Note: the PDK is modified. The flow below ran on ASAP7 with modified .lib files, in which the cells' delays, pin capacitances and power were randomly rescaled. The results are therefore not those of the original ASAP7. The other PDK files (.lef, .gds, wire RC) are unchanged.

`src/rtl/decode_scoreboard.sv`:
```
// Register scoreboard and issue controller between decode and execute.
// Tracks outstanding register writes and stalls decode on RAW, WAW or capacity hazards.
module decode_scoreboard #(
    parameter int REG_ADDRESS_SIZE = 5,
    parameter int NUM_REGS         = 32,
    parameter int MAX_INFLIGHT     = 4,
    parameter bit ZERO_REG         = 1'b1
) (
    input  logic                                clk,
    input  logic                                reset,
    input  logic                                dec_valid,
    input  logic [REG_ADDRESS_SIZE-1:0]         addr_r1,
    input  logic [REG_ADDRESS_SIZE-1:0]         addr_r2,
    input  logic                                use_r1,
    input  logic                                use_r2,
    input  logic [REG_ADDRESS_SIZE-1:0]         addr_rd,
    input  logic                                register_write,
    input  logic                                wb_valid,
    input  logic [REG_ADDRESS_SIZE-1:0]         wb_addr,
    input  logic                                flush,
    output logic                                stall,
    output logic                                issue,
    output logic [$clog2(MAX_INFLIGHT):0]       inflight_count,
    output logic                                wb_error
);

    localparam int CNT_W = $clog2(MAX_INFLIGHT) + 1;
    localparam logic [CNT_W-1:0] CNT_MAX = CNT_W'(MAX_INFLIGHT);
    localparam logic [CNT_W-1:0] CNT_ONE = CNT_W'(1);

    logic [NUM_REGS-1:0] pending;

    logic raw1, raw2, waw, full;
    logic issue_w, wb_hit, wb_miss;

    // Register 0 never participates in hazards when it is hardwired.
    function automatic logic is_live(input logic [REG_ADDRESS_SIZE-1:0] addr);
        return !ZERO_REG || (addr != '0);
    endfunction

    // NOTE: every signal driven here gets a default first so no latch is inferred.
    always_comb begin
        raw1    = 1'b0;
        raw2    = 1'b0;
        waw     = 1'b0;
        full    = 1'b0;
        stall   = 1'b0;
        issue   = 1'b0;
        issue_w = 1'b0;
        wb_hit  = 1'b0;
        wb_miss = 1'b0;

        raw1 = use_r1 & pending[addr_r1] & is_live(addr_r1);
        raw2 = use_r2 & pending[addr_r2] & is_live(addr_r2);
        waw  = register_write & pending[addr_rd] & is_live(addr_rd);
        full = register_write & (inflight_count == CNT_MAX);

        stall   = ~reset & dec_valid & ~flush & (raw1 | raw2 | waw | full);
        issue   = ~reset & dec_valid & ~flush & ~(raw1 | raw2 | waw | full);
        issue_w = issue & register_write & is_live(addr_rd);

        // Flush discards write-backs entirely, including their error reporting.
        wb_hit  = wb_valid & ~flush &  pending[wb_addr];
        wb_miss = wb_valid & ~flush & ~pending[wb_addr];
    end

    // NOTE: sequential state uses non-blocking assignments only; the reset is synchronous.
    always_ff @(posedge clk) begin
        if (reset) begin
            pending        <= '0;
            inflight_count <= '0;
            wb_error       <= 1'b0;
        end else if (flush) begin
            pending        <= '0;
            inflight_count <= '0;
        end else begin
            if (issue_w) pending[addr_rd] <= 1'b1;
            if (wb_hit)  pending[wb_addr] <= 1'b0;

            // A write-back and an issue in the same cycle cancel out.
            case ({issue_w, wb_hit})
                2'b10:   inflight_count <= inflight_count + CNT_ONE;
                2'b01:   inflight_count <= inflight_count - CNT_ONE;
                default: inflight_count <= inflight_count;
            endcase

            wb_error <= wb_error | wb_miss;
        end
    end

endmodule
```
`config.mk`:
```
export PLATFORM = asap7
export DESIGN_NAME = decode_scoreboard
export DESIGN_NICKNAME = d
export VERILOG_FILES = /design/src/rtl/decode_scoreboard.sv
export SDC_FILE = /design/constraint.sdc
export NUM_CORES = 1
export LEC_CHECK = 0
export ABC_AREA = 1
export BUFFER_PORTS_ARGS = -buffer_cell BUFx2_ASAP7_75t_R
export CORE_MARGIN = 1
export CORE_UTILIZATION = 45
export CORNER = TC
export DETAILED_ROUTE_END_ITERATION = 16
export PLACE_DENSITY = 0.68
export SLEW_MARGIN = 15
export SYNTH_ARGS = -nofsm -noshare
export SYNTH_HDL_FRONTEND = slang
export SYNTH_SLANG_ARGS = --single-unit
export TC_NLDM_LIB_FILES = /design/modified/asap7sc7p5t_AO_RVT_TT_nldm_211120.lib /design/modified/asap7sc7p5t_INVBUF_RVT_TT_nldm_220122.lib /design/modified/asap7sc7p5t_OA_RVT_TT_nldm_211120.lib /design/modified/asap7sc7p5t_SIMPLE_RVT_TT_nldm_211120.lib /design/modified/asap7sc7p5t_SEQ_RVT_TT_nldm_220123.lib
```
`constraint.sdc`:
```
# times in ps, capacitances in fF
create_clock -name clk -period 610 [get_ports clk]
set_input_delay 152.5 -clock clk [delete_from_list [all_inputs] [get_ports clk]]
set_output_delay 152.5 -clock clk [all_outputs]
set_load 1 [all_outputs]
```
`asap7_excerpts/config.mk`:
```
# From asap7/config.mk (excerpt)
# A value set with ?= is a default, which the design's own settings replace.
export DONT_USE_CELLS          = *x1p*_ASAP7* *xp*_ASAP7*
export DONT_USE_CELLS          += SDF* ICG*
export PLACE_DENSITY ?= 0.60
export MIN_ROUTING_LAYER       ?= M2
export MIN_CLK_ROUTING_LAYER   ?= M4
export MAX_ROUTING_LAYER       ?= M7
```
`asap7_excerpts/tech.lef`:
```
# From asap7/lef/asap7_tech_1x_201209.lef (excerpt)
LAYER M2
  TYPE ROUTING ;
  DIRECTION HORIZONTAL ;
  WIDTH 0.018 ;
  PITCH 0.045 0.036 ;
END M2
LAYER M3
  TYPE ROUTING ;
  DIRECTION VERTICAL ;
  PITCH 0.036 ;
  WIDTH 0.018 ;
END M3
LAYER M4
  TYPE ROUTING ;
  DIRECTION HORIZONTAL ;
  PITCH 0.048 ;
  WIDTH 0.024 ;
END M4
LAYER M5
  TYPE ROUTING ;
  DIRECTION VERTICAL ;
  PITCH 0.048 ;
  WIDTH 0.024 ;
END M5
LAYER M6
  TYPE ROUTING ;
  DIRECTION HORIZONTAL ;
  PITCH 0.064 ;
  WIDTH 0.032 ;
END M6
LAYER M7
  TYPE ROUTING ;
  DIRECTION VERTICAL ;
  PITCH 0.064 ;
  WIDTH 0.032 ;
  TYPE ROUTING ;
  DIRECTION VERTICAL ;
END M7
# From asap7/lef/asap7sc7p5t_28_R_1x_220121a.lef (excerpt)
SITE asap7sc7p5t
  CLASS CORE ;
  SIZE 0.054 BY 0.270 ;
END asap7sc7p5t
```
`asap7_excerpts/setRC.tcl`:
```
# From asap7/setRC.tcl (excerpt)
# Resistance in kohm and capacitance in fF, per um of wire. Final timing uses extracted values instead.
set_layer_rc -layer M2 -resistance 4.62311E-02 -capacitance 1.84542E-01
set_layer_rc -layer M3 -resistance 3.63251E-02 -capacitance 1.53955E-01
set_layer_rc -layer M4 -resistance 2.03083E-02 -capacitance 1.89434E-01
set_layer_rc -layer M5 -resistance 1.93005E-02 -capacitance 1.71593E-01
set_layer_rc -layer M6 -resistance 1.18619E-02 -capacitance 1.76146E-01
set_layer_rc -layer M7 -resistance 1.25311E-02 -capacitance 1.47030E-01
set_wire_rc -signal -resistance 3.23151E-02 -capacitance 1.73323E-01
set_wire_rc -clock -resistance 5.13971E-02 -capacitance 1.44549E-01
```
`asap7_excerpts/modified/cells.lib`:
```
/* modified .lib (not the original values) */
/* Excerpt of the modified library that the flow read. Cells: for some kinds of gate, the type with
   the most total area after synthesis of run 1. Some cells of the worst setup path after synthesis
   of run 1 are included. Delay tables are given for some arcs of that path, cut to the rows and
   columns near its slews and loads. Further tables are examples, with their first few index points
   only. All files have the units and conditions of the first. Everything else is left out. */
/* /design/modified/asap7sc7p5t_AO_RVT_TT_nldm_211120.lib (modified) */
library (asap7sc7p5t_AO_RVT_TT_nldm_211120) {
  delay_model : table_lookup;
  capacitive_load_unit (1,ff);
  leakage_power_unit : "1pW";
  time_unit : "1ps";
  voltage_unit : "1V";
  nom_voltage : 0.7;
  lu_table_template (delay_template_7x7_x1) {
    variable_1 : input_net_transition;
    variable_2 : total_output_net_capacitance;
  }
  power_lut_template (power_template_7x7_x1) {
    variable_1 : input_transition_time;
    variable_2 : total_output_net_capacitance;
  }
  cell (AO21x1_ASAP7_75t_R) {
    area : 0.08748;
    leakage_power () {
      value : 174.72;
    }
    pin (Y) {
      direction : output;
      function : "(A1 * A2) + (B)";
      timing () {
        related_pin : "A1";
        timing_sense : positive_unate;
        timing_type : combinational;
        cell_fall (delay_template_7x7_x1) {
          index_1 ("10, 20, 40");
          index_2 ("0.72, 1.44, 2.88");
          values ( \
            "24.7671, 28.3259, 34.4904", \
            "28.5799, 32.1249, 38.293", \
            "35.0059, 38.6717, 44.9236" \
          );
        }
      }
      internal_power () {
        related_pin : "B";
        when : "(!A1 * !A2)";
        rise_power (power_template_7x7_x1) {
          index_1 ("5, 10, 20");
          index_2 ("0.72, 1.44");
          values ( \
            "0.116233, 0.120895", \
            "0.111449, 0.115848", \
            "0.106761, 0.110469" \
          );
        }
      }
    }
    pin (A1) {
      direction : input;
      capacitance : 0.722832;
      rise_capacitance : 0.722832;
      fall_capacitance : 0.711723;
    }
    pin (A2) {
      direction : input;
      capacitance : 0.741026;
      rise_capacitance : 0.741026;
      fall_capacitance : 0.740493;
    }
    pin (B) {
      direction : input;
      capacitance : 0.741958;
      rise_capacitance : 0.733863;
      fall_capacitance : 0.741958;
    }
  }
}
/* /design/modified/asap7sc7p5t_INVBUF_RVT_TT_nldm_220122.lib (modified) */
library (asap7sc7p5t_INVBUF_RVT_TT_nldm_211120) {
  lu_table_template (delay_template_7x7_x1) {
    variable_1 : input_net_transition;
    variable_2 : total_output_net_capacitance;
  }
  cell (BUFx4f_ASAP7_75t_R) {
    area : 0.11664;
    leakage_power () {
      value : 392.907;
    }
    pin (Y) {
      direction : output;
      function : "A";
    }
    pin (A) {
      direction : input;
      capacitance : 1.07448;
      rise_capacitance : 1.07448;
      fall_capacitance : 1.07401;
    }
  }
  cell (BUFx6f_ASAP7_75t_R) {
    area : 0.1458;
    pin (Y) {
      direction : output;
      function : "A";
      timing () {
        related_pin : "A";
        timing_sense : positive_unate;
        timing_type : combinational;
        cell_rise (delay_template_7x7_x1) {
          index_1 ("5, 10");
          index_2 ("5.76, 11.52");
          values ( \
            "27.3766, 34.1806", \
            "30.1382, 36.952" \
          );
        }
      }
    }
    pin (A) {
      direction : input;
      capacitance : 1.28707;
      rise_capacitance : 1.28581;
      fall_capacitance : 1.28707;
    }
  }
  cell (INVx1_ASAP7_75t_R) {
    area : 0.04374;
    leakage_power () {
      value : 58.8326;
    }
    pin (Y) {
      direction : output;
      function : "!A";
    }
    pin (A) {
      direction : input;
      capacitance : 0.787309;
      rise_capacitance : 0.787309;
      fall_capacitance : 0.786952;
    }
  }
  cell (INVx5_ASAP7_75t_R) {
    area : 0.10206;
    pin (Y) {
      direction : output;
      function : "!A";
      timing () {
        related_pin : "A";
        timing_sense : negative_unate;
        timing_type : combinational;
        cell_fall (delay_template_7x7_x1) {
          index_1 ("20, 40, 80");
          index_2 ("2.88, 5.76, 11.52, 23.04");
          values ( \
            "13.6786, 18.0953, 24.9168, 36.5112", \
            "17.8253, 24.0072, 33.3892, 47.3317", \
            "23.0257, 31.5227, 44.4937, 63.7766" \
          );
        }
      }
    }
    pin (A) {
      direction : input;
      capacitance : 3.69251;
      rise_capacitance : 3.69183;
      fall_capacitance : 3.69251;
    }
  }
}
/* /design/modified/asap7sc7p5t_OA_RVT_TT_nldm_211120.lib (modified) */
library (asap7sc7p5t_OA_RVT_TT_nldm_211120) {
  lu_table_template (delay_template_7x7_x1) {
    variable_1 : input_net_transition;
    variable_2 : total_output_net_capacitance;
  }
  cell (OA21x2_ASAP7_75t_R) {
    area : 0.10206;
    leakage_power () {
      value : 181.378;
    }
    pin (Y) {
      direction : output;
      function : "(A1 * B) + (A2 * B)";
    }
    pin (A1) {
      direction : input;
      capacitance : 0.599059;
      rise_capacitance : 0.590917;
      fall_capacitance : 0.599059;
    }
    pin (A2) {
      direction : input;
      capacitance : 0.631682;
      rise_capacitance : 0.630638;
      fall_capacitance : 0.631682;
    }
    pin (B) {
      direction : input;
      capacitance : 0.618466;
      rise_capacitance : 0.618466;
      fall_capacitance : 0.61032;
    }
  }
  cell (OAI21x1_ASAP7_75t_R) {
    area : 0.11664;
    pin (Y) {
      direction : output;
      function : "(!A1 * !A2) + (!B)";
      timing () {
        related_pin : "A2";
        timing_sense : negative_unate;
        timing_type : combinational;
        cell_fall (delay_template_7x7_x1) {
          index_1 ("20, 40");
          index_2 ("1.44, 2.88, 5.76");
          values ( \
            "25.6464, 33.9196, 49.5032", \
            "32.1782, 41.7535, 58.7111" \
          );
        }
      }
    }
    pin (A1) {
      direction : input;
      capacitance : 1.20139;
      rise_capacitance : 1.20139;
      fall_capacitance : 1.18481;
    }
    pin (A2) {
      direction : input;
      capacitance : 1.0287;
      rise_capacitance : 1.0287;
      fall_capacitance : 1.02862;
    }
    pin (B) {
      direction : input;
      capacitance : 1.35075;
      rise_capacitance : 1.34843;
      fall_capacitance : 1.35075;
    }
  }
}
/* /design/modified/asap7sc7p5t_SIMPLE_RVT_TT_nldm_211120.lib (modified) */
library (asap7sc7p5t_SIMPLE_RVT_TT_nldm_211120) {
  lu_table_template (delay_template_7x7_x1) {
    variable_1 : input_net_transition;
    variable_2 : total_output_net_capacitance;
  }
  power_lut_template (power_template_7x7_x1) {
    variable_1 : input_transition_time;
    variable_2 : total_output_net_capacitance;
  }
  cell (AND2x2_ASAP7_75t_R) {
    area : 0.08748;
    leakage_power () {
      value : 137.803;
    }
    pin (Y) {
      direction : output;
      function : "(A * B)";
      timing () {
        related_pin : "A";
        timing_sense : positive_unate;
        timing_type : combinational;
        cell_rise (delay_template_7x7_x1) {
          index_1 ("5, 10, 20");
          index_2 ("1.44, 2.88, 5.76");
          values ( \
            "33.7492, 39.9725, 50.7849", \
            "35.8529, 42.0574, 52.9115", \
            "39.8624, 46.0563, 56.8826" \
          );
        }
      }
    }
    pin (A) {
      direction : input;
      capacitance : 0.63799;
      rise_capacitance : 0.63799;
      fall_capacitance : 0.620536;
    }
    pin (B) {
      direction : input;
      capacitance : 0.694745;
      rise_capacitance : 0.694353;
      fall_capacitance : 0.694745;
    }
  }
  cell (NAND2x1_ASAP7_75t_R) {
    area : 0.08748;
    leakage_power () {
      value : 122.256;
    }
    pin (Y) {
      direction : output;
      function : "(!A) + (!B)";
      timing () {
        related_pin : "A";
        timing_sense : negative_unate;
        timing_type : combinational;
        cell_fall (delay_template_7x7_x1) {
          index_1 ("20, 40");
          index_2 ("0.72, 1.44, 2.88, 5.76");
          values ( \
            "13.8277, 17.0832, 22.864, 33.6244", \
            "17.1891, 21.2018, 27.9592, 39.8806" \
          );
        }
      }
      internal_power () {
        related_pin : "B";
        rise_power (power_template_7x7_x1) {
          index_1 ("5, 10, 20");
          index_2 ("0.72, 1.44, 2.88");
          values ( \
            "0.222979, 0.231849, 0.239033", \
            "0.214207, 0.221157, 0.229195", \
            "0.205529, 0.210817, 0.218827" \
          );
        }
      }
    }
    pin (A) {
      direction : input;
      capacitance : 1.00999;
      rise_capacitance : 1.00999;
      fall_capacitance : 0.97305;
    }
    pin (B) {
      direction : input;
      capacitance : 1.01014;
      rise_capacitance : 1.00862;
      fall_capacitance : 1.01014;
    }
  }
  cell (NOR2x1_ASAP7_75t_R) {
    area : 0.08748;
    leakage_power () {
      value : 128.839;
    }
    pin (Y) {
      direction : output;
      function : "(!A * !B)";
    }
    pin (A) {
      direction : input;
      capacitance : 1.07146;
      rise_capacitance : 1.03121;
      fall_capacitance : 1.07146;
    }
    pin (B) {
      direction : input;
      capacitance : 1.08838;
      rise_capacitance : 1.08838;
      fall_capacitance : 1.08574;
    }
  }
  cell (NOR2x2_ASAP7_75t_R) {
    area : 0.1458;
    pin (Y) {
      direction : output;
      function : "(!A * !B)";
      timing () {
        related_pin : "B";
        timing_sense : negative_unate;
        timing_type : combinational;
        cell_rise (delay_template_7x7_x1) {
          index_1 ("40, 80, 160");
          index_2 ("1.44, 2.88");
          values ( \
            "27.848, 36.0724", \
            "35.3961, 46.6953", \
            "44.927, 60.0503" \
          );
        }
      }
    }
    pin (A) {
      direction : input;
      capacitance : 2.06595;
      rise_capacitance : 1.99302;
      fall_capacitance : 2.06595;
    }
    pin (B) {
      direction : input;
      capacitance : 2.19439;
      rise_capacitance : 2.19439;
      fall_capacitance : 2.18657;
    }
  }
  cell (OR3x1_ASAP7_75t_R) {
    area : 0.08748;
    leakage_power () {
      value : 105.702;
    }
    pin (Y) {
      direction : output;
      function : "(A) + (B) + (C)";
      timing () {
        related_pin : "A";
        timing_sense : positive_unate;
        timing_type : combinational;
        cell_rise (delay_template_7x7_x1) {
          index_1 ("5, 10");
          index_2 ("0.72, 1.44, 2.88");
          values ( \
            "22.8841, 28.1478, 38.1508", \
            "25.7663, 31.02, 41.0389" \
          );
        }
      }
    }
    pin (A) {
      direction : input;
      capacitance : 0.603339;
      rise_capacitance : 0.603339;
      fall_capacitance : 0.6012;
    }
    pin (B) {
      direction : input;
      capacitance : 0.564123;
      rise_capacitance : 0.552578;
      fall_capacitance : 0.564123;
    }
    pin (C) {
      direction : input;
      capacitance : 0.564415;
      rise_capacitance : 0.551792;
      fall_capacitance : 0.564415;
    }
  }
}
/* /design/modified/asap7sc7p5t_SEQ_RVT_TT_nldm_220123.lib (modified) */
library (asap7sc7p5t_SEQ_RVT_TT_nldm_220123) {
  lu_table_template (delay_template_7x7) {
    variable_1 : input_net_transition;
    variable_2 : total_output_net_capacitance;
  }
  power_lut_template (passive_power_template_7x1) {
    variable_1 : input_transition_time;
  }
  cell (DFFHQNx1_ASAP7_75t_R) {
    area : 0.2916;
    leakage_power () {
      value : 346.903;
    }
    pin (QN) {
      direction : output;
      function : "IQN";
      timing () {
        related_pin : "CLK";
        timing_sense : non_unate;
        timing_type : rising_edge;
        cell_rise (delay_template_7x7) {
          index_1 ("5, 10");
          index_2 ("0.72, 1.44, 2.88");
          values ( \
            "69.3907, 76.6026, 88.3485", \
            "71.9447, 79.1648, 90.9131" \
          );
        }
      }
    }
    pin (CLK) {
      direction : input;
      capacitance : 0.617157;
      rise_capacitance : 0.616807;
      fall_capacitance : 0.617157;
      internal_power () {
        when : "(!D * !QN)";
        fall_power (passive_power_template_7x1) {
          index_1 ("5, 10");
          values ( \
            "0.45907, 0.456324" \
          );
        }
      }
    }
    pin (D) {
      direction : input;
      capacitance : 0.726469;
      rise_capacitance : 0.726469;
      fall_capacitance : 0.722418;
    }
    ff (IQN,IQNN) {
      clocked_on : "CLK";
      next_state : "!D";
    }
  }
}
```
# results with the modified .lib
; Yosys cells after proc, flatten, opt, wreduce, memory -nomap -nowiden
; Cells that the tools add are included.
; W data, S select, Z words.
[word_totals]
reg_bits = 36
latch_bits = 0
ramBits = 0
mem_bits_ro = 0
in_bits = 28
output_inout_bits = 6
word_cells = 65
n_memories = 0
[classes]
n_addsub = 2
multipliers = 0
div_mod_pow = 0
n_lt_le_gt_ge = 6
eq_ne = 3
shift = 0
muxes = 17
n_bitwise = 27
reduce_logical = 7
[ops]
columns = op, n
row1 = $mux W32, 4
row2 = $and A32 B32 Y32, 1
row3 = $not A32 Y32, 1
row4 = $or A32 B32 Y32, 1
row5 = $lt A5 B6 Y1 const B, 4
row6 = $bmux W1 S5, 4
row7 = $and A1 B1 Y1, 16
row8 = $reduce_bool A5 Y1, 3
row9 = $demux W1 S5, 2
row10 = $ge A5 B1 Y1 const B, 2
row11 = $mux W1, 6
row12 = $pmux W3 S2, 1
row13 = $not A1 Y1, 4
row14 = $or A1 B1 Y1, 4
row15 = $add A3 B1 Y3 const B, 1
row16 = $eq A3 B3 Y1 const B, 1
row17 = $sub A3 B1 Y3 const B, 1
row18 = $eq A2 B1 Y1 const B, 1
row19 = $eq A2 B2 Y1 const B, 1
row20 = $logic_and A1 B1 Y1, 2
row21 = $reduce_bool A2 Y1, 1
row22 = $reduce_or A2 Y1, 1

; Depth between registers and ports, before layout
; Gate-level depths: netlist of run 1.
[depth]
depth_word = 16
mapped_depth = 17

; Least setup slack after synthesis of run 1
; No wires, ideal clock.
[synth_timing]
path_type = input port to flip-flop
startpoint = in addr_r2[0]
endpoint = reg inflight_count[1]
setup_ps = 25.1
arrival_time_ps = 631.1
required_time_ps = 584.9
path_slack_ps = -46.2
path_stages = 16
path_cell_list = BUFx6f INVx5 BUFx6f NAND2x1 NAND2x1 AOI21x1 NOR2x1 AO21x1 AO21x1 NAND3x2 NOR2x2 AOI21x1 INVx2 NAND2x1 OAI21x1 NOR2x2
[synth_via]
elab_chain_len = 13
elab_cells_between_ends = 16
cone_classes = eq/ne: 2 / mux: 3 / bitwise: 9 / reduce/logical: 2
[synth_rtl]
columns = element, line
row1 = from (decl), 13  ; input logic [REG_ADDRESS_SIZE-1:0] addr_r2,
row2 = $bmux W1 S5, 54  ; raw2 = use_r2 & pending[addr_r2] & is_live(addr_r2);
row3 = $mux W1 (not written as such), 54
row4 = $and A1 B1 Y1, 54
row5 = $and A1 B1 Y1 (*), 54
row6 = $or A1 B1 Y1 (*) (3 in series), 59  ; issue = ~reset & dec_valid & ~flush & ~(raw1 | raw2 | waw | full);
row7 = $not A1 Y1 (*), 59
row8 = $and A1 B1 Y1 (*), 59
row9 = net issue, 22  ; output logic issue,
row10 = $and A1 B1 Y1 (*) (2 in series), 60  ; issue_w = issue & register_write & is_live(addr_rd);
row11 = $eq A2 B1 Y1 or $eq A2 B2 Y1 (tied branches), 81  ; case ({issue_w, wb_hit})
row12 = $pmux W3 S2 or $reduce_bool A2 Y1 (tied branches), --
row13 = to (signal assigned), 82  ; 2'b10: inflight_count <= inflight_count + CNT_ONE;
row14 = to (signal assigned), 83  ; 2'b01: inflight_count <= inflight_count - CNT_ONE;
row15 = to (signal assigned), 84  ; default: inflight_count <= inflight_count;
row16 = to (decl), 23  ; output logic [$clog2(MAX_INFLIGHT):0] inflight_count,
; Mark *: on every way through the listed nets, which the timed path passes. The rest lies on a longest branch. The select of a mux whose other input is x is not followed.
; A chain may end at the register's enable or synchronous reset.

; Worst setup path after layout of run 1
[layout_timing]
startpoint = reg pending[16]
endpoint = out stall
[layout_via]
elab_chain_len = 8
elab_cells_between_ends = 16
cone_classes = mux: 6 / bitwise: 10
[layout_rtl]
columns = element, line
row1 = from (decl), 31  ; logic [NUM_REGS-1:0] pending;
row2 = from (signal assigned), 70  ; pending <= '0;
row3 = from (signal assigned), 74  ; pending <= '0;
row4 = "from (signal, indexed assignment)", 77  ; if (issue_w) pending[addr_rd] <= 1'b1;
row5 = $bmux W1 S5 (on tied branches), "53, 54"
row6 = $mux W1 (on tied branches), "53, 54"
row7 = $and A1 B1 Y1 (on tied branches) (2 in series), "53, 54"
row8 = $or A1 B1 Y1, 58  ; stall = ~reset & dec_valid & ~flush & (raw1 | raw2 | waw | full);
row9 = $or A1 B1 Y1 (*) (2 in series), 58
row10 = $and A1 B1 Y1 (*), 58
row11 = to (decl), 21  ; output logic stall,
; Every way passes the cells marked *; elsewhere a longest branch is shown, timed or not. The select of a mux whose other input is x is not followed.

; The excerpt's cells in the synthesized netlist of run 1
[synth_cell_usage]
columns = lib_cell, n, total_area_um2
row1 = DFFHQNx1, 36, 10.498
row2 = NAND2x1, 92, 8.048
row3 = AO21x1, 79, 6.911
row4 = OR3x1, 39, 3.412
row5 = OA21x2, 30, 3.062
row6 = INVx1, 61, 2.668
row7 = NOR2x1, 22, 1.925
row8 = BUFx4f, 7, 0.816
row9 = BUFx6f, 5, 0.729
row10 = AND2x2, 5, 0.437
row11 = NOR2x2, 3, 0.437
row12 = OAI21x1, 1, 0.117
row13 = INVx5, 1, 0.102
row14 = other types (19), 120, 15.382
row15 = all cells, 501, 54.544

; Worst setup path after synthesis of run 1, arc by arc
; No wires, ideal clock.
[synth_path_start]
path_type = input port to flip-flop
input_arrival_ps = 152.5
[synth_arcs]
columns = lib_cell, pins, edge_in_out, in_slew_ps, fanout, output_load_fF, arc_delay_ps, t_out_ps
row1 = BUFx6f, A -> Y, rise -> rise, 0.0, 9, 10.76, 30.5, 183.0
row2 = INVx5, A -> Y, rise -> fall, 32.0, 7, 7.35, 23.9, 207.0
row3 = BUFx6f, A -> Y, fall -> fall, 26.6, 10, 9.02, 44.3, 251.2
row4 = NAND2x1, B -> Y, fall -> rise, 24.5, 1, 1.01, 20.6, 271.8
row5 = NAND2x1, A -> Y, rise -> fall, 38.3, 1, 1.45, 20.9, 292.7
row6 = AOI21x1, A1 -> Y, fall -> rise, 22.1, 1, 1.03, 17.5, 310.2
row7 = NOR2x1, A -> Y, rise -> fall, 30.1, 1, 0.71, 27.9, 338.1
row8 = AO21x1, A1 -> Y, fall -> fall, 27.0, 1, 0.71, 30.8, 368.9
row9 = AO21x1, A1 -> Y, fall -> fall, 11.9, 1, 2.31, 32.8, 401.7
row10 = NAND3x2, C -> Y, fall -> rise, 23.5, 3, 4.38, 35.6, 437.3
row11 = NOR2x2, B -> Y, rise -> fall, 44.3, 3, 4.33, 42.1, 479.3
row12 = AOI21x1, A2 -> Y, fall -> rise, 53.7, 3, 3.61, 39.2, 518.6
row13 = INVx2, A -> Y, rise -> fall, 51.3, 2, 1.59, 21.6, 540.2
row14 = NAND2x1, A -> Y, fall -> rise, 24.3, 2, 1.75, 27.9, 568.1
row15 = OAI21x1, A2 -> Y, rise -> fall, 36.2, 1, 2.19, 35.8, 603.9
row16 = NOR2x2, B -> Y, fall -> rise, 62.7, 1, 0.73, 27.2, 631.1
[synth_capture]
arrival_time_ps = 631.1
required_time_ps = 584.9
path_slack_ps = -46.2

# results with the modified .lib
==> flow_summary.toml, run 1 <==
[outcome]
status = "finished, violations left"
violations = "setup timing"

[yosys]
synth_area_leaders = "DFFHQNx1 (19%), NAND2x1 (15%), AO21x1 (13%)"
ys_top_cells_by_count = "NAND2x1 (92), AO21x1 (79), INVx1 (61), OR3x1 (39), AOI21x1 (37)"
ys_types = 32
synthesis.nets = 529
synth_seq_cells = 36
syn-mean-instance-area_um2 = 0.109
async_flop_share = 0
yosys.area.top_type_share = 0.192
ys_dominant_reg_cell = "DFFHQNx1"
yosysWarningCount = 1
netlist_instances = 501
yosysMostFrequentCell = "NAND2x1"
ys_seq_area_frac = 0.192
yosys.area.top_type = "DFFHQNx1"
synth_area_um2 = 54.5

[sta]
fin_crit_ps = 698
setup_ws_ps = -88.2
setup-violations-final = 2
worstMarginPinSlew_ps = 236
finalHoldViolCount = 0
fmax_mhz = 1430
skew_ps = 6.87
slew_headroom = 0.264
slew_viol_final = 0
min_period_over_period = 1.14
rsz0062_at_grt = "true"

[critical_path]
endpoint_kind = "primary output"
crit_path_start_kind = "flip-flop"
crit_top_cell = "NAND2x1"
rr_endpoint = "inflight_count[1]"
crit_fanout = 3
timing.rr.start = "pending[16]"
crit_chain = "INVx1, NAND2x1, AO21x1, AO21x1, NAND2x1, NOR2x1, NAND2x1, AOI21x1, NAND3x2, AND3x1, BUFx3"
max_stage_delay_ps = 110
worstPathRequired_ps = 458
r2r_cells = 16
path_class = "reg -> out"
slowest_stage = "DFFHQNx1"
arrival_ps = 546
critPathLaunch = "pending[16]"
ff2ff_setup_slack_ps = 4

[clock_network]
clockRootBuffer = "BUFx4"
clk_latency_ps = 98
numCtsBuffers = 5
cts_max_path_buffers = 2
cts_tree = "built"
cts_sinks = 36
path_clk_slew_ps = 45
cts_htree_levels = 2

[drt]
wl_per_cell_um = 2.02
totalWireLength_um = 1470
via_count = 5036
initialDrtViolationCount = 102
routed_via_density = 6.93
final_antenna_net_count = 0
drt_first_pass_iters = 4
drc_errors = 0

[die]
initial_core_util = 0.461
die-area_um2 = 169
die_x_um = 13.0
core-area_um2 = 118
num_rows = 40
ios = 34
die_h_um = 13.0

[run]
maxCapViolations = 0

[placed_design]
gp_congestion = 0.629
dpl.cell_count = 706
dp_hpwl_um = 1160
io_buffers = 33

[hold_path]
min_from = "reset"
holdCritPathClass = "in -> reg"
hold_depth = 2
hold_path_end = "wb_error"

[global_routing]
grt_pass1_vias = 4584
grt_use_total = 0.106
grt_max_degree = 27
grt-ovfl-total = 0
grt_pass1_wl_um = 2260

[power_and_ir_drop]
power.density_mw_per_mm2 = 2410
power_leakage_nw = 96.3
ir_worst_vdd_mv = 1.28

[cells_and_area]
areaGrowthSynthToFinish_pct = 29.3
drive_gt1_frac = 0.386
post-route-util = 0.596
antenna_cells = 0
nets = 674
instances_no_fill = 727
-- where the power goes --
part | total, W | internal [W] | switching, W
clock | 0.0000561 | 0.0000258 | 0.0000303
combinational | 0.0000581 | 0.0000257 | 0.0000323
sequential | 0.0000557 | 0.0000555 | 0.000000229
-- layout make-up --
cell class	instances	area (um^2)
fill	657	47.9
multi-input combinational	366	37.8
timing repair buffer	164	15.1
sequential	36	10.5
inverter	71	3.75
tap	80	2.33
clock buffer	7	0.758
timing repair inverter	2	0.175
clock inverter	1	0.0875
-- routing by layer --
layer  track usage  vias up  share of wire  routed length, um
M1               -     1983              -                  -
M3           0.219      361           0.49                718
M6               0        0              0                  0
M7               0        -              0                  0
M2           0.256     2654           0.36                532
M4          0.0223       38           0.13                195
M5          0.0153        0          0.017                 25
-- worst max-delay path by stage --
| stage | end | slack [ps] | cells past startpoint |
|---|---|---|---|
| after CTS | stall | -87 | 11 |
| after floorplan | inflight_count[1] | -36 | 17 |
| after global routing | stall | -100 | 11 |
| after global placement | pending[21] | -119 | 14 |
| final | stall | -88 | 11 |
| after detailed placement | pending[17] | -131 | 14 |
-- what timing repair did --
| action | CTS | global route |
|---|---|---|
| pin swaps | 7 | 6 |
| hold buffers | 0 | 0 |
| resized for setup | 29 | 8 |
| setup buffers | 5 | 4 |
| gates cloned | 5 | 0 |
| setup endpoints to repair | 25 | 23 |
-- sequential cells by signal, indices dropped and copies added (netlist names) --
name            flops
inflight_count      3
pending            32
wb_error            1
-- layout by cell type (no fill, tap or decap), types with 2 or more instances in the layout --
cell type and instances:
AND2x2 4, AND3x1 5, AO21x1 77, AO21x2 2, AO221x1 4, AO22x1 13, AOI211x1 25, AOI21x1 37
BUFx2 29, BUFx3 112, BUFx4 6, BUFx4f 4, BUFx6f 20, DFFHQNx1 36, INVx1 43, INVx2 22
INVx3 2, INVx4 5, NAND2x1 90, NAND2x2 4, NAND3x1 3, NOR2x1 21, NOR2x2 4, OA21x2 30
OR3x1 39
-- stage by stage --
stage / instance area [um^2] / power [W] / hold slack [ps] / setup WS [ps] / TNS [ps]
2_1_floorplan: 55.5 / 0.0000965 / 79.5 / -36.1 / -782
3_3_place_gp: 67.8 / 0.000113 / 82.5 / -119 / -3841
3_5_place_dp: 67.8 / 0.000113 / 85.1 / -131 / -4117
4_1_cts: 70.1 / 0.000170 / 63.2 / -87.5 / -153
5_1_grt: 70.5 / 0.000174 / 60.3 / -100 / -200
6_report: 70.5 / 0.000170 / 63.3 / -88.2 / -163
-- logic make-up (layout without fill, tap and decap cells) --
family | Yosys count | count (layout) | synth area share
AND/OR/NAND/NOR | 175 | 176 | 0.295
buffers and inverters | 100 | 245 | 0.122
flip-flops | 36 | 36 | 0.192
AO/OA/AOI/OAI | 190 | 190 | 0.391
-- worst max-delay path, delay by kind of cell, from the launching register on --
family / cells / cell delay (ps)
and+or+nand+nor: 6 / 181
AOI/OAI and AO/OA: 3 / 82
buffers and inverters: 2 / 75
DFF: 1 / 110
Note: power is estimated with default switching activity, not from simulation.
==> run 2, diff against run 1 <==
--- a/config.mk
+++ b/config.mk
@@ -8,10 +8,11 @@
 export ABC_AREA = 1
 export BUFFER_PORTS_ARGS = -buffer_cell BUFx2_ASAP7_75t_R
 export CORE_MARGIN = 1
-export CORE_UTILIZATION = 45
+export CORE_UTILIZATION = 35
 export CORNER = TC
 export DETAILED_ROUTE_END_ITERATION = 16
-export PLACE_DENSITY = 0.68
+export HOLD_SLACK_MARGIN = 3.0
+export PLACE_DENSITY = 0.56
 export SLEW_MARGIN = 15
 export SYNTH_ARGS = -nofsm -noshare
 export SYNTH_HDL_FRONTEND = slang
# results with the modified .lib
==> flow_summary.toml, run 2 (synthesis results as in run 1) <==
[outcome]
status = "finished, violations left"
violations = "setup timing"

[clock_network]
cts_tree = "built"
clk_latency_ps = 99
numCtsBuffers = 5
clockRootBuffer = "BUFx4"
path_clk_slew_ps = 42
cts_sinks = 36
cts_htree_levels = 2
cts_max_path_buffers = 2

[drt]
final_antenna_net_count = 0
wl_per_cell_um = 2.10
via_count = 5023
totalWireLength_um = 1560
routed_via_density = 6.75
drt_first_pass_iters = 4
initialDrtViolationCount = 94
drc_errors = 0

[global_routing]
grt_max_degree = 32
grt_pass1_vias = 4692
grt-ovfl-total = 0
m4_usage = 0.0185
m3_usage = 0.186
busiest_layer = "M2"
grt_pass1_wl_um = 2360
use_m2 = 0.205
grt_use_total = 0.0901

[placed_design]
dpl.cell_count = 726
gp_congestion = 0.630
place_area_um2 = 69.0
dp_hpwl_um = 1210
io_buffers = 33

[critical_path]
timing.rr.start = "pending[22]"
crit_fanout = 4
worstPathRequired_ps = 458
arrival_ps = 534
critPathLaunch = "pending[22]"
endpoint_kind = "primary output"
crit_path_start_kind = "flip-flop"
path_class = "reg -> out"

[sta]
fin_crit_ps = 687
min_period_over_period = 1.13
finalHoldViolCount = 0
setup-violations-final = 2
setup_ws_ps = -76.6
fmax_mhz = 1460
skew_ps = 6.36
slew_viol_final = 0
worstMarginPinSlew_ps = 123
slew_headroom = 0.615
rsz0062_at_grt = "true"

[power_and_ir_drop]
intPower_w = 0.000111
p_sw_w = 0.0000617
power_leakage_nw = 97.1
power.density_mw_per_mm2 = 2420
ir_worst_vdd_mv = 1.06
power_w = 0.000173
netSwitchingFraction = 0.357
clockPowerShare = 0.329
seqPwrFrac = 0.323
comb_power_share = 0.348

[run]
maxCapViolations = 0

[cells_and_area]
nets = 681
antenna_cells = 0
regMostFlops = "pending"
reg_top3 = "pending (32), inflight_count (3), wb_error (1)"
fillers = 823
areaGrowthSynthToFinish_pct = 30.9
final_common_cell = "BUFx3"
seqCellArea_um2 = 10.5
largest_reg_flops = 32
multiInputGateArea_um2 = 37.8
drive_gt1_frac = 0.387
final_cell_mix = "BUFx3 (121), NAND2x1 (90), AO21x1 (77)"
final_area_um2 = 71.4
instances_no_fill = 744

[die]
initial_core_util = 0.361
ios = 34
die_h_um = 14.5
core-area_um2 = 151
die-area_um2 = 210
num_rows = 45
die_x_um = 14.5

[hold_path]
min_from = "reset"
holdCritPathClass = "in -> reg"
run 2: changes by cell type in the layout (fill, tap and decap cells not counted):
cell | previous run | this run
INVx1 | 43 | 47
INVx4 | 5 | 3
INVx2 | 22 | 19
BUFx2 | 29 | 28
BUFx6f | 20 | 22
BUFx3 | 112 | 121
BUFx4f | 4 | 1
BUFx4 | 6 | 7
run 2: worst max-delay path, stage by stage (launching register included):
cell and delay (ps):
DFFHQNx1 98, INVx2 40, NAND2x1 19, AO21x1 30, AO21x1 31, NAND2x1 20
NOR2x1 28, NAND2x1 29, AOI21x1 23, NAND3x2 31, AND3x1 53, BUFx3 33
run 2: worst paths after layout:
path,cells past startpoint,end,slack (ps)
setup reg to reg,16,inflight_count[1],10
hold / removal,2,wb_error,63
setup / recovery,11,stall,-77
hold reg to reg,1,wb_error,82
run 2: layout make-up:
class                           instances  area share
Multi-Input combinational cell        366       0.529
Inverter                               71      0.0517
Clock buffer                            8      0.0120
Sequential cell                        36       0.147
Timing Repair inverter                  2     0.00204
Tap cell                               90      0.0367
Timing Repair Buffer                  171       0.221
run 2: what timing repair did:
item / CTS / global route
endpoints found under the hold margin: 0 / 0
hold buffers: 0 / 0
endpoints found under the setup margin: 25 / 10
gates resized for setup: 27 / 3
gates cloned: 4 / 0
setup buffers: 4 / 3
pin swaps: 8 / 7
run 2: per-layer routing:
layer  vias up  part of all wire  wire length, um
M4          48             0.088              137
M5           0             0.028               43
M7           -                 0                0
M1        1997                 -                -
M2        2690              0.39              606
M6           0                 0                0
M3         288              0.50              774
run 2: power groups by stage:
stage / clock, W / sequential (W) / combinational [W]
6_report: 0.0000568 / 0.0000557 / 0.0000602
3_3_place_gp: 0 / 0.0000584 / 0.0000569
5_1_grt: 0.0000595 / 0.0000557 / 0.0000621
4_1_cts: 0.0000573 / 0.0000557 / 0.0000598
2_1_floorplan: 0 / 0.0000584 / 0.0000382
3_5_place_dp: 0 / 0.0000584 / 0.0000572
run 2: through the flow:
stage               setup slack, ps  setup TNS (ps)  hold WS [ps]  utilization
floorplan                     -36.1            -782          79.5            -
detailed placement             -124           -4159          84.0        0.457
finish                        -76.6            -143          62.9        0.473
CTS                           -79.8            -142          62.8        0.472
global placement               -119           -3992          82.6        0.457
global route                  -97.4            -193          60.1        0.473
==> run 3, diff against run 2 <==
--- a/config.mk
+++ b/config.mk
@@ -8,11 +8,12 @@
 export ABC_AREA = 1
 export BUFFER_PORTS_ARGS = -buffer_cell BUFx2_ASAP7_75t_R
 export CORE_MARGIN = 1
-export CORE_UTILIZATION = 35
+export CORE_UTILIZATION = 40
 export CORNER = TC
 export DETAILED_ROUTE_END_ITERATION = 16
 export HOLD_SLACK_MARGIN = 3.0
-export PLACE_DENSITY = 0.56
+export PLACE_DENSITY = 0.62
+export SKIP_LAST_GASP = 1
 export SLEW_MARGIN = 15
 export SYNTH_ARGS = -nofsm -noshare
 export SYNTH_HDL_FRONTEND = slang
# results with the modified .lib
==> flow_summary.toml, run 3 (synthesis results as in run 1) <==
[drt]
via_count = 5064
drc_errors = 0
totalWireLength_um = 1500
final_antenna_net_count = 0
initialDrtViolationCount = 88
routed_via_density = 6.86
wl_per_cell_um = 2.04
drt_first_pass_iters = 3

[sta]
slew_headroom = 0.556
rsz0062_at_grt = "true"
skew_ps = 6.17
setup-violations-final = 2
setup_ws_ps = -82.7
min_period_over_period = 1.14
finalHoldViolCount = 0
fmax_mhz = 1440
fin_crit_ps = 693
slew_viol_final = 0
worstMarginPinSlew_ps = 142

[cells_and_area]
post-route-util = 0.542
final_cell_mix = "BUFx3 (121), NAND2x1 (89), AO21x1 (77)"
final_common_cell = "BUFx3"
final_area_um2 = 71.4
regMostFlops = "pending"
largest_reg_flops = 32
nets = 681
antenna_cells = 0
instances_no_fill = 738
reg_top3 = "pending (32), inflight_count (3), wb_error (1)"
areaGrowthSynthToFinish_pct = 30.8
drive_gt1_frac = 0.391

[clock_network]
clockRootBuffer = "BUFx4"
clk_latency_ps = 98
numCtsBuffers = 5
path_clk_slew_ps = 39
cts-hold-fix-buffers = 0
cts_sinks = 36
cts_max_path_buffers = 2
cts_tree = "built"
cts_htree_levels = 2

[hold_path]
holdCritPathClass = "in -> reg"

[critical_path]
path_class = "reg -> out"
crit_path_start_kind = "flip-flop"
arrival_ps = 540
crit_fanout = 3
endpoint_kind = "primary output"
worstPathRequired_ps = 458

[run]
maxCapViolations = 0

[outcome]
violations = "setup timing"
status = "finished, violations left"

[global_routing]
grt_use_total = 0.101
grt-ovfl-total = 0
grt_pass1_vias = 4666
grt_max_degree = 32
grt_pass1_wl_um = 2330

[power_and_ir_drop]
power_leakage_nw = 97.5
power_w = 0.000172
ir_worst_vdd_mv = 1.15
power.density_mw_per_mm2 = 2410

[die]
die_h_um = 13.7
core-area_um2 = 132
die_x_um = 13.7
ios = 34
initial_core_util = 0.414
num_rows = 42
die-area_um2 = 187

[placed_design]
dpl.cell_count = 719
gp_congestion = 0.599
io_buffers = 33
place_area_um2 = 68.7
dp_hpwl_um = 1190
## run 3: cell count changes in the layout (fill, tap and decap cells not counted)
cell	before	now
NAND2x2	4	5
BUFx2	28	29
NAND2x1	90	89
INVx3	2	3
INVx1	47	45
## run 3: worst paths after layout
kind                     from                 to  slack (ps)  depth (start not counted)
setup / recovery  pending[16]              stall         -83                         10
hold / removal          reset           wb_error          66                          2
setup reg to reg  pending[16]  inflight_count[1]          11                         15
hold reg to reg      wb_error           wb_error          83                          1
## run 3: repair_timing
action	CTS	global route
hold endpoints to repair	0	0
pin swaps	9	9
setup endpoints to repair	25	21
resized for setup	20	13
gates cloned	3	0
setup buffers	4	5
## run 3: critical path, cell delays in order, from the launching register on
cell	delay [ps]
DFFHQNx1	106
BUFx3	54
NAND2x1	20
NAND2x1	20
AOI21x1	20
NOR2x1	32
AO21x1	33
AO21x2	35
NAND3x2	33
AND3x1	54
BUFx3	34
## run 3: report_power, final
group / total [W] / switching, W / internal, W
sequential: 0.0000557 / 0.000000231 / 0.0000555
combinational: 0.0000598 / 0.0000326 / 0.0000271
clock: 0.0000567 / 0.0000284 / 0.0000283
total: 0.000172 / 0.0000612 / 0.000111
## run 3: cell type report
class / instances / area (um^2)
multi-input cells: 366 / 37.8
clock buffers: 8 / 0.860
well taps: 84 / 2.45
inverters: 71 / 3.73
flip-flops and latches: 36 / 10.5
repair buffers: 172 / 15.9
repair inverters: 1 / 0.0875
fillers: 724 / 60.3
## run 3: layer usage
layer  global-route usage  wire, um
M6                      0         0
M2                  0.239       559
M7                      0         0
M3                  0.212       745
M4                 0.0150       163
M5                 0.0198        33
## run 3: stage by stage
step                      setup slack, ps  setup TNS [ps]  hold slack, ps
after floorplan                     -36.1            -782            79.5
after global placement               -116           -3909            82.6
after detailed placement             -125           -4193            83.8
after CTS                           -86.5            -154            64.4
after global routing                -99.7            -194            60.6
final                               -82.7            -151            65.8
